==> src/rtl/cis_line_sequencer.sv <==
// cis_line_sequencer
//   Sequences one contact-image-sensor line readout. A line request produces an
//   SI start pulse, DUMMY_PIX dummy pixel clocks and ACTIVE_PIX active pixel
//   clocks. Active pixels are tagged with PIX_VALID/PIX_IDX for the downstream
//   ADC and line-buffer path.
//   Requests come either from the encoder decoder (LINE_TRIG, MODE=1) or from an
//   internal free-run timer (MODE=0). One request can wait in a pending latch
//   while a line is running; any further request is dropped and reported.
//   The LED colour is latched at each line start (mono, or R/G/B rotation).
//   Assumes DUMMY_PIX >= 1, ACTIVE_PIX >= 1, SI_WIDTH >= 1, ACTIVE_PIX <= 4096.
//
// Ports
//   CLK          in   system / pixel clock
//   RST          in   synchronous active-high reset
//   EN           in   accept line starts (0: finish current line, then idle)
//   MODE         in   1 = LINE_TRIG requests, 0 = free-run timer requests
//   FREE_PERIOD  in   free-run line period in CLK cycles (0 = no requests)
//   LINE_TRIG    in   one-cycle line request from the encoder decoder
//   RGB_MODE     in   1 = rotate R,G,B per line, 0 = mono
//   SI           out  sensor start pulse
//   LED_RGB      out  LED enables {B,G,R}
//   PIX_VALID    out  current cycle carries an active pixel
//   PIX_IDX      out  active pixel index (0 when PIX_VALID=0)
//   LINE_START   out  pulse on the first SI cycle
//   LINE_END     out  pulse on the last active pixel
//   LINE_COLOR   out  colour of current line: 0=R 1=G 2=B 3=mono
//   BUSY         out  a line is in progress
//   OVERRUN      out  pulse when a request is dropped
//   LINE_CNT     out  completed lines (wrapping)
//   OVR_CNT      out  dropped requests (saturating)

module cis_line_sequencer #(
  parameter int DUMMY_PIX  = 89,
  parameter int ACTIVE_PIX = 2592,
  parameter int SI_WIDTH   = 1,
  parameter int PERIOD_W   = 20
) (
  input  logic                CLK,
  input  logic                RST,
  input  logic                EN,
  input  logic                MODE,
  input  logic [PERIOD_W-1:0] FREE_PERIOD,
  input  logic                LINE_TRIG,
  input  logic                RGB_MODE,
  output logic                SI,
  output logic [2:0]          LED_RGB,
  output logic                PIX_VALID,
  output logic [11:0]         PIX_IDX,
  output logic                LINE_START,
  output logic                LINE_END,
  output logic [1:0]          LINE_COLOR,
  output logic                BUSY,
  output logic                OVERRUN,
  output logic [15:0]         LINE_CNT,
  output logic [15:0]         OVR_CNT
);

  localparam int CNT_MAX = (SI_WIDTH > DUMMY_PIX) ? SI_WIDTH : DUMMY_PIX;
  localparam int CNT_W   = $clog2(CNT_MAX + 1);

  typedef enum logic [1:0] {
    IDLE   = 2'd0,
    SI_PH  = 2'd1,
    DUMMY  = 2'd2,
    ACTIVE = 2'd3
  } state_t;

  state_t              state;
  logic [CNT_W-1:0]    cnt;
  logic                pending;
  logic [1:0]          cidx;
  logic [2:0]          led_q;

  logic [PERIOD_W-1:0] tmr;
  logic                tmr_run;
  logic [PERIOD_W-1:0] tmr_cur;
  logic                tmr_en;
  logic                tmr_fire;
  logic                req;
  logic                drop;
  logic                start_now;

  // Free-run timer. While not running it presents FREE_PERIOD-1, so the first
  // enabled cycle always starts a full period regardless of what was stored.
  assign tmr_en   = EN & ~MODE;
  assign tmr_cur  = tmr_run ? tmr : (FREE_PERIOD - PERIOD_W'(1));
  assign tmr_fire = tmr_en && (FREE_PERIOD != '0) && (tmr_cur == '0);

  always_ff @(posedge CLK) begin
    if (RST) begin
      tmr     <= '0;
      tmr_run <= 1'b0;
    end else if (!tmr_en) begin
      tmr     <= FREE_PERIOD - PERIOD_W'(1);
      tmr_run <= 1'b0;
    end else begin
      tmr_run <= 1'b1;
      tmr     <= (tmr_cur == '0) ? (FREE_PERIOD - PERIOD_W'(1)) : (tmr_cur - PERIOD_W'(1));
    end
  end

  // Request arbitration. A request arriving with the pending latch already full
  // is dropped, including in the single IDLE cycle where the pending request
  // itself is being launched.
  assign req       = EN && (MODE ? LINE_TRIG : tmr_fire);
  assign drop      = req && pending;
  assign start_now = (state == IDLE) && EN && (pending || req);

  always_ff @(posedge CLK) begin
    if (RST) begin
      pending <= 1'b0;
      OVERRUN <= 1'b0;
      OVR_CNT <= '0;
    end else begin
      OVERRUN <= drop;
      if (drop && (OVR_CNT != 16'hFFFF)) begin
        OVR_CNT <= OVR_CNT + 16'd1;
      end
      // In IDLE the pending request (or a fresh one) launches immediately, so
      // the latch only ever holds while a line is running.
      if (!EN || (state == IDLE)) begin
        pending <= 1'b0;
      end else if (req) begin
        pending <= 1'b1;
      end
    end
  end

  // Line FSM with registered outputs
  always_ff @(posedge CLK) begin
    if (RST) begin
      state      <= IDLE;
      cnt        <= '0;
      SI         <= 1'b0;
      PIX_VALID  <= 1'b0;
      PIX_IDX    <= '0;
      LINE_START <= 1'b0;
      LINE_END   <= 1'b0;
      LINE_COLOR <= 2'd0;
      led_q      <= 3'b000;
      cidx       <= 2'd0;
      LINE_CNT   <= '0;
    end else begin
      LINE_START <= 1'b0;
      if (LINE_END) begin
        LINE_CNT <= LINE_CNT + 16'd1;
      end
      case (state)
        IDLE: begin
          if (start_now) begin
            state      <= SI_PH;
            cnt        <= '0;
            SI         <= 1'b1;
            LINE_START <= 1'b1;
            if (RGB_MODE) begin
              led_q      <= 3'b001 << cidx;
              LINE_COLOR <= cidx;
              cidx       <= (cidx == 2'd2) ? 2'd0 : (cidx + 2'd1);
            end else begin
              led_q      <= 3'b111;
              LINE_COLOR <= 2'd3;
            end
          end
        end
        SI_PH: begin
          if (cnt == CNT_W'(SI_WIDTH - 1)) begin
            state <= DUMMY;
            cnt   <= '0;
            SI    <= 1'b0;
          end else begin
            cnt <= cnt + CNT_W'(1);
          end
        end
        DUMMY: begin
          if (cnt == CNT_W'(DUMMY_PIX - 1)) begin
            state     <= ACTIVE;
            cnt       <= '0;
            PIX_VALID <= 1'b1;
            PIX_IDX   <= '0;
            LINE_END  <= (ACTIVE_PIX == 1);
          end else begin
            cnt <= cnt + CNT_W'(1);
          end
        end
        ACTIVE: begin
          // PIX_IDX doubles as the active-phase counter.
          if (PIX_IDX == 12'(ACTIVE_PIX - 1)) begin
            state     <= IDLE;
            PIX_VALID <= 1'b0;
            PIX_IDX   <= '0;
            LINE_END  <= 1'b0;
          end else begin
            PIX_IDX  <= PIX_IDX + 12'd1;
            LINE_END <= (PIX_IDX == 12'(ACTIVE_PIX - 2));
          end
        end
        default: state <= IDLE;
      endcase
    end
  end

  assign BUSY = (state != IDLE);

  // LEDs go dark as soon as the sequencer is disabled and idle; the latched
  // colour is kept so a re-enable without a new line shows the last colour.
  assign LED_RGB = ((state == IDLE) && !EN) ? 3'b000 : led_q;

endmodule

==> config.mk <==
export PLATFORM = asap7
export DESIGN_NAME = cis_line_sequencer
export DESIGN_NICKNAME = d
export VERILOG_FILES = /design/src/rtl/cis_line_sequencer.sv
export SDC_FILE = /design/constraint.sdc
export NUM_CORES = 1
export LEC_CHECK = 0
export ABC_AREA = 1
export ABC_CLOCK_PERIOD_IN_PS = 597
export BUFFER_PORTS_ARGS = -buffer_cell BUFx2_ASAP7_75t_R
export CORE_ASPECT_RATIO = 0.75
export CORE_UTILIZATION = 50
export CORNER = TC
export CTS_BUF_LIST = BUFx8_ASAP7_75t_R BUFx16f_ASAP7_75t_R
export DETAILED_ROUTE_END_ITERATION = 6
export PLACE_DENSITY = 0.72
export SLEW_MARGIN = 10
export SYNTH_ARGS = -nofsm -noshare
export SYNTH_HDL_FRONTEND = slang
export SYNTH_SLANG_ARGS = --single-unit
==> constraint.sdc <==
# times in ps, capacitances in fF
create_clock -name CLK -period 597 [get_ports CLK]
set_input_delay 119.4 -clock CLK [delete_from_list [all_inputs] [get_ports CLK]]
set_output_delay 119.4 -clock CLK [all_outputs]
set_load 5 [all_outputs]
==> results_dict.tcl, run 1 <==
set metrics [dict create \
    critical_path.max_fanout 29 \
    pwr_density_cell_nw_per_um2 4570 \
    period_share 0.866 \
    critical_path.reg2reg.startpoint "OVR_CNT[0]$_SDFFE_PP0P_" \
    clk_latency_ps 55 \
    core_region_area_um2 166 \
    outcome "completed" \
    antenna-diode-count 0 \
    total_power_w 0.000421 \
    ant_nets 0 \
    cts_tree "built" \
    grt_setup_unrepaired "no" \
    overflow_after_grt 0 \
    clock_share_of_power 0.274 \
    place.gp.congestion 0.544 \
    min_delay_path_depth 1 \
    timing.final.hold_violations 0 \
    synthXorXnorAreaFrac 0.0703 \
    power.share.switching 0.319 \
    hp-class "reg -> reg" \
    timing.final.setup_violations 0 \
    floorplan.die.height_um 13.3 \
    timing.reg2reg.setup_slack_ps 80 \
    start_util 0.511 \
    core.rowCount 41 \
    clock-root-buffer "BUFx8" \
    drive_gt1_frac 0.282 \
    final_critical_path_setup_slack_ps 79.8 \
    drv_slew 0 \
    syn_inst 702 \
    post-cts-setup-buffer-count 0 \
    actual_slew_at_the_worst_max_slew_pin_ps 183 \
    final_net_count 802 \
    hold-worst-slack_ps 54.4 \
    combinational_family_with_the_most_area_after_synthesis "simple AND/OR/NAND/NOR gates" \
    synth-seq-cells 87 \
    post_synth_and_or_nand_nor_area_fraction 0.322 \
    grt_pass1_wl_mm 2.39 \
    start_kind "flip-flop" \
    final_cell_count_no_fill 861 \
    ctsLongestPathBuffers 2 \
    drcViolationCount 0 \
    post_cts_sizing_count 0 \
    max_clock_freq_mhz 1930 \
    cts_hold_buf 0 \
    dp_slack_ps 36.7 \
    yosysWarningCount 1 \
    routed-wl-m3_um 651 \
    ys_seq_area_frac 0.300 \
    detailroute.via_count 5720 \
    wirelength_mm 1.45 \
    r2r-end "OVR_CNT[5]$_SDFFE_PP0P_" \
    wirelength_m2_um 628 \
    p_int_w 0.000287 \
    tritoncts_num_sinks 87 \
    worst_hold_startpoint "LINE_CNT[9]$_SDFFE_PP0P_" \
    critical_path.endpoint_type "flip-flop" \
    viasPerCell 6.64 \
    boundaryPins 81 \
    power_leakage_nw 80.7 \
    yosys.area.top_type "DFFHQNx1" \
    ys_top_cells_by_area "DFFHQNx1, NOR2x1, AOI21x1" \
    floorplan_die_area_um2 226 \
    route.detailed.wl_per_inst_um 1.68 \
    tritonroute_pass_1_iters 4 \
    sequentialPowerShare 0.466 \
    chipWidth_um 17.0 \
    worstPathArrival_ps 562 \
    timing_worst_setup_path_type "reg -> reg" \
    synth_fp_nets 728 \
    synth.top_cell.area_share 0.300 \
    clock_skew_ps 3.23 \
    tritoncts.num_buffers 9 \
    netSwitchingPower_w 0.000134 \
    dp_hpwl_mm 1.12 \
    synth_area_per_cell_um2 0.120 \
    combinational_power_share 0.261 \
    grt_start_max_net_pins 46 \
    clock_pin_slew_worst_setup_and_hold_paths_ps 16 \
    place_inst 847 \
    buffer_ports.inserted 80 \
    maxCapViolations 0 \
    max_ir_drop_vdd_mv 2.18 \
    yosys.area_share.adder 0 \
    hold_end "LINE_CNT[9]$_SDFFE_PP0P_" \
    htree_levels 3 \
    area.growth.synth_to_final_pct 8.84 \
    first_global_vias 5406 \
    netlist-cell-type-count 36 \
    grt_use_total 0.0795 \
    m4_length_um 113 \
    mappedNetlistArea_um2 84.6 \
    rr_worst_depth 18 \
    timing.max_slew.rel_slack 0.427 \
    nFillCells 889 \
    drt_first_iter_violations 143 \
    finalSetupTns_ps 0 \
    post-route-min-period_ps 517 \
    required_ps 642 \
    synth_compound_area_frac 0.212 \
]
[placed cells by master, fill, tap and decap left out]
master and instances:
INVx1 107, DFFHQNx1 87, NOR2x1 82, BUFx2 80
NAND2x1 75, AOI21x1 60, AO21x1 44, AND3x1 35
AND2x2 30, XOR2x2 30, OA21x2 27, OAI21x1 19
NAND3x1 18, OR3x1 14, OA211x2 10, BUFx8 10
INVx2 8, NAND2x2 6, XNOR2x2 6, NOR2x2 5
AND4x1 4, NOR3x1 3, AND5x1 3, OAI22x1 3
BUFx3 3, AOI211x1 2, XNOR2x1 1, NAND3x2 1
NOR3x2 1, AND2x4 1, OR4x1 1, AOI22x1 1
INVx3 1, BUFx6f 1
[worst max-delay path by stage]
stage                                  startpoint                 endpoint  slack, ps  cells after the start
after floorplan                    FREE_PERIOD[4]      cnt[1]$_SDFFE_PP0P_        105                     15
after global placement             FREE_PERIOD[0]      cnt[3]$_SDFFE_PP0P_         48                     16
after detailed placement           FREE_PERIOD[0]      cnt[3]$_SDFFE_PP0P_         37                     16
after CTS                 OVR_CNT[0]$_SDFFE_PP0P_  OVR_CNT[2]$_SDFFE_PP0P_         81                     18
after global routing      OVR_CNT[0]$_SDFFE_PP0P_  OVR_CNT[6]$_SDFFE_PP0P_         53                     18
final                     OVR_CNT[0]$_SDFFE_PP0P_  OVR_CNT[5]$_SDFFE_PP0P_         80                     18
[critical path, cell delays in order, from the launching register on]
cell and delay [ps]:
DFFHQNx1 76, NOR2x2 23, NAND2x1 20, NOR2x1 19
NAND2x1 21, NOR2x1 19, NAND2x1 21, NOR2x1 19
NAND2x1 21, NOR2x1 19, NAND2x1 21, NOR2x1 19
NAND2x1 21, NOR2x1 19, NAND2x1 20, NOR2x1 19
INVx2 70, AO21x1 39, AOI21x1 10
[metrics by stage]
stage          instance area, um^2   util
2_1_floorplan                 84.6      -
3_3_place_gp                  90.1  0.544
3_5_place_dp                  90.1  0.544
4_1_cts                       92.0  0.556
5_1_grt                       92.0  0.556
6_report                      92.0  0.556
[flip-flops by register name, indices dropped and copies added, names as in the netlist, 2 cells and up]
register    count
tmr            20
LINE_CNT       16
OVR_CNT        16
PIX_IDX        12
cnt             7
led_q           3
LINE_COLOR      2
cidx            2
state           2
[layer usage]
| layer | vias up | part of all wire | GRT usage |
|---|---|---|---|
| M5 | 0 | 0.035 | 0.0245 |
| M1 | 2391 | - | - |
| M6 | 0 | 0 | 0 |
| M7 | - | 0 | 0 |
| M3 | 214 | 0.45 | 0.148 |
| M2 | 3060 | 0.43 | 0.191 |
| M4 | 55 | 0.078 | 0.0285 |
[cells in the mapped netlist, drive strengths merged]
library cell  count
AND2             31
AND3             35
AND4              4
AND5              3
AO21             44
AOI21            60
AOI211            2
AOI22             1
BUF              21
DFFHQN           87
INV             112
NAND2            81
NAND3            19
NOR2             87
NOR3              4
OA21             27
OA211            10
OAI21            19
OAI22             3
OR3              14
OR4               1
XNOR2             7
XOR2             30
[cell type report]
class / count / area (um^2) / area share
Clock buffer: 10 / 1.75 / 0.0190
Sequential cell: 87 / 25.4 / 0.276
Timing Repair Buffer: 84 / 6.24 / 0.0678
Inverter: 112 / 5.02 / 0.0545
Tap cell: 82 / 2.39 / 0.0260
Clock inverter: 4 / 0.204 / 0.00222
Multi-Input combinational cell: 482 / 51.1 / 0.555
[power by group through the flow]
stage                     clock (W)  sequential (W)  combinational, W
after floorplan                   0        0.000199         0.0000969
after global placement            0        0.000202          0.000109
after detailed placement          0        0.000202          0.000110
after CTS                  0.000117        0.000196          0.000110
after global routing       0.000122        0.000197          0.000115
final                      0.000115        0.000196          0.000110
[kinds of logic (layout without fill, tap and decap cells)]
logic type      count (synthesis)  after routing
compound gates                166            166
flops                          87             87
buf+inv                       133            210
xor+xnor                       37             37
simple gates                  279            279
Power figures use the tool's default switching activity.
==> run 2: changes to the inputs <==
--- a/config.mk
+++ b/config.mk
@@ -7,13 +7,13 @@
 export LEC_CHECK = 0
 export ABC_AREA = 1
 export ABC_CLOCK_PERIOD_IN_PS = 597
-export BUFFER_PORTS_ARGS = -buffer_cell BUFx2_ASAP7_75t_R
 export CORE_ASPECT_RATIO = 0.75
 export CORE_UTILIZATION = 50
 export CORNER = TC
 export CTS_BUF_LIST = BUFx8_ASAP7_75t_R BUFx16f_ASAP7_75t_R
 export DETAILED_ROUTE_END_ITERATION = 6
-export PLACE_DENSITY = 0.72
+export DONT_BUFFER_PORTS = 1
+export PLACE_DENSITY = 0.68
 export SLEW_MARGIN = 10
 export SYNTH_ARGS = -nofsm -noshare
 export SYNTH_HDL_FRONTEND = slang
==> results_dict.tcl, run 2 (synthesis results as in run 1) <==
set metrics [dict create \
    clock_skew_ps 3.39 \
    drv_slew 0 \
    post-cts-setup-buffer-count 0 \
    htree_levels 3 \
    maxCapViolations 0 \
    register_bank_with_the_most_flops "tmr" \
    max_ir_drop_vdd_mv 2.20 \
    chipWidth_um 17.0 \
    clk_latency_ps 55 \
    mostFrequentLayoutCells "INVx1, DFFHQNx1, NOR2x1, NAND2x1, AOI21x1" \
    first_global_vias 5122 \
    critical_path.max_fanout 29 \
    boundaryPins 81 \
    worst_hold_startpoint "LINE_CNT[9]$_SDFFE_PP0P_" \
    layout_top_registers "tmr: 20 flops, LINE_CNT: 16 flops, OVR_CNT: 16 flops" \
    post-route-min-period_ps 535 \
    timing.max_slew.rel_slack 0.534 \
    period_share 0.897 \
    finalInstanceArea_um2 86.3 \
    final_net_count 722 \
    hp-class "reg -> reg" \
    timing.final.hold_violations 0 \
    required_ps 645 \
    timing.reg2reg.setup_slack_ps 62 \
    overflow_after_grt 0 \
    outcome "completed" \
    postPlaceCellArea_um2 84.2 \
    gr-usage-m3 0.145 \
    m4_length_um 155 \
    start_kind "flip-flop" \
    routed-wl-m3_um 639 \
    core.rowCount 41 \
    route.detailed.wl_per_inst_um 1.85 \
    global_route.peak_usage_layer "M2" \
    floorplan.die.height_um 13.3 \
    grt_start_max_net_pins 47 \
    layout_commonest_cell "INVx1" \
    post_cts_sizing_count 0 \
    max_clock_freq_mhz 1870 \
    wirelength_m2_um 597 \
    use_m4 0.0393 \
    drive_gt1_frac 0.204 \
    finalSetupTns_ps 0 \
    tritoncts_num_sinks 87 \
    ctsLongestPathBuffers 2 \
    drt_first_iter_violations 123 \
    core_region_area_um2 166 \
    cts_tree "built" \
    grt_setup_unrepaired "no" \
    tritonroute_pass_1_iters 4 \
    worstPathArrival_ps 584 \
    grt_pass1_wl_mm 2.37 \
    min_delay_path_depth 1 \
    critical_path.endpoint_type "flip-flop" \
    dp_hpwl_mm 1.12 \
    rr_worst_depth 18 \
    tritoncts.num_buffers 9 \
    place.gp.congestion 0.560 \
    cts_hold_buf 0 \
    area.growth.synth_to_final_pct 2.02 \
    pwr_density_cell_nw_per_um2 4790 \
    buffer_ports.inserted 0 \
    timing.final.setup_violations 0 \
    floorplan_die_area_um2 226 \
    critical_path.reg2reg.startpoint "OVR_CNT[0]$_SDFFE_PP0P_" \
    ant_nets 0 \
    start_util 0.511 \
    flip_flop_count_of_the_largest_register_all_copies_and_words_added 20 \
    global_routing_m2_resource_utilization 0.187 \
    viasPerCell 6.93 \
    power_leakage_nw 71.9 \
    grt_use_total 0.0802 \
    actual_slew_at_the_worst_max_slew_pin_ps 149 \
    timing_worst_setup_path_type "reg -> reg" \
    antenna-diode-count 0 \
    drcViolationCount 0 \
    clock-root-buffer "BUFx8" \
    endpoint "OVR_CNT[4]$_SDFFE_PP0P_" \
    detailroute.via_count 5430 \
    timing.critical_path.from "OVR_CNT[0]$_SDFFE_PP0P_" \
    layout.core_utilization 0.521 \
    r2r-end "OVR_CNT[4]$_SDFFE_PP0P_" \
    wirelength_mm 1.45 \
    clock_pin_slew_worst_setup_and_hold_paths_ps 19 \
]
-- run 2: changes by cell type in the layout (fill, tap and decap cells not counted) --
cell,previous run,this run
BUFx3,3,4
BUFx8,10,9
BUFx2,80,0
INVx5,0,2
BUFx6f,1,0
INVx2,8,9
INVx1,107,106
INVx3,1,2
-- run 2: worst min-delay path by stage --
stage | end | slack, ps
after floorplan | LINE_CNT[9]$_SDFFE_PP0P_ | 51
after global placement | LINE_CNT[9]$_SDFFE_PP0P_ | 53
after detailed placement | LINE_CNT[9]$_SDFFE_PP0P_ | 54
after CTS | LINE_CNT[9]$_SDFFE_PP0P_ | 54
after global routing | tmr[0]$_SDFF_PP0_ | 54
final | LINE_CNT[9]$_SDFFE_PP0P_ | 54
-- run 2: layout make-up --
cell class              instances  area (um^2)
fillers                       830         79.3
repair buffers                  4        0.350
clock buffers                   9         1.57
clock inverters                 7        0.496
inverters                     112         5.02
flip-flops and latches         87         25.4
multi-input cells             482         51.1
well taps                      82         2.39
-- run 2: report_power, final --
| part | switching, W | total [W] | internal [W] |
|---|---|---|---|
| Sequential | 0.00000883 | 0.000195 | 0.000187 |
| Clock | 0.0000638 | 0.000120 | 0.0000558 |
| Combinational | 0.0000623 | 0.0000980 | 0.0000357 |
-- run 2: through the flow --
stage                     setup slack, ps  cells  hold slack (ps)  total power (W)
after floorplan                       105    702             51.4         0.000296
after CTS                            68.0    783             53.6         0.000416
after global placement               72.4    767             52.8         0.000299
final                                61.6    783             53.7         0.000413
after global routing                 42.4    783             54.2         0.000426
after detailed placement             64.2    767             53.6         0.000300
-- run 2: worst max-delay path, stage by stage (launching register included) --
cell and delay [ps]:
DFFHQNx1 79, NOR2x2 24, NAND2x1 20, NOR2x1 19
NAND2x1 21, NOR2x1 20, NAND2x1 21, NOR2x1 22
NAND2x1 22, NOR2x1 21, NAND2x1 22, NOR2x1 21
NAND2x1 22, NOR2x1 21, NAND2x1 21, NOR2x1 22
INVx2 66, AO21x1 39, AOI21x1 10
-- run 2: per-layer routing --
layer | up-vias | share of wire
M2 | 2887 | 0.41
M1 | 2233 | -
M5 | 0 | 0.041
M6 | 0 | 0
M3 | 246 | 0.44
M4 | 64 | 0.11
M7 | - | 0
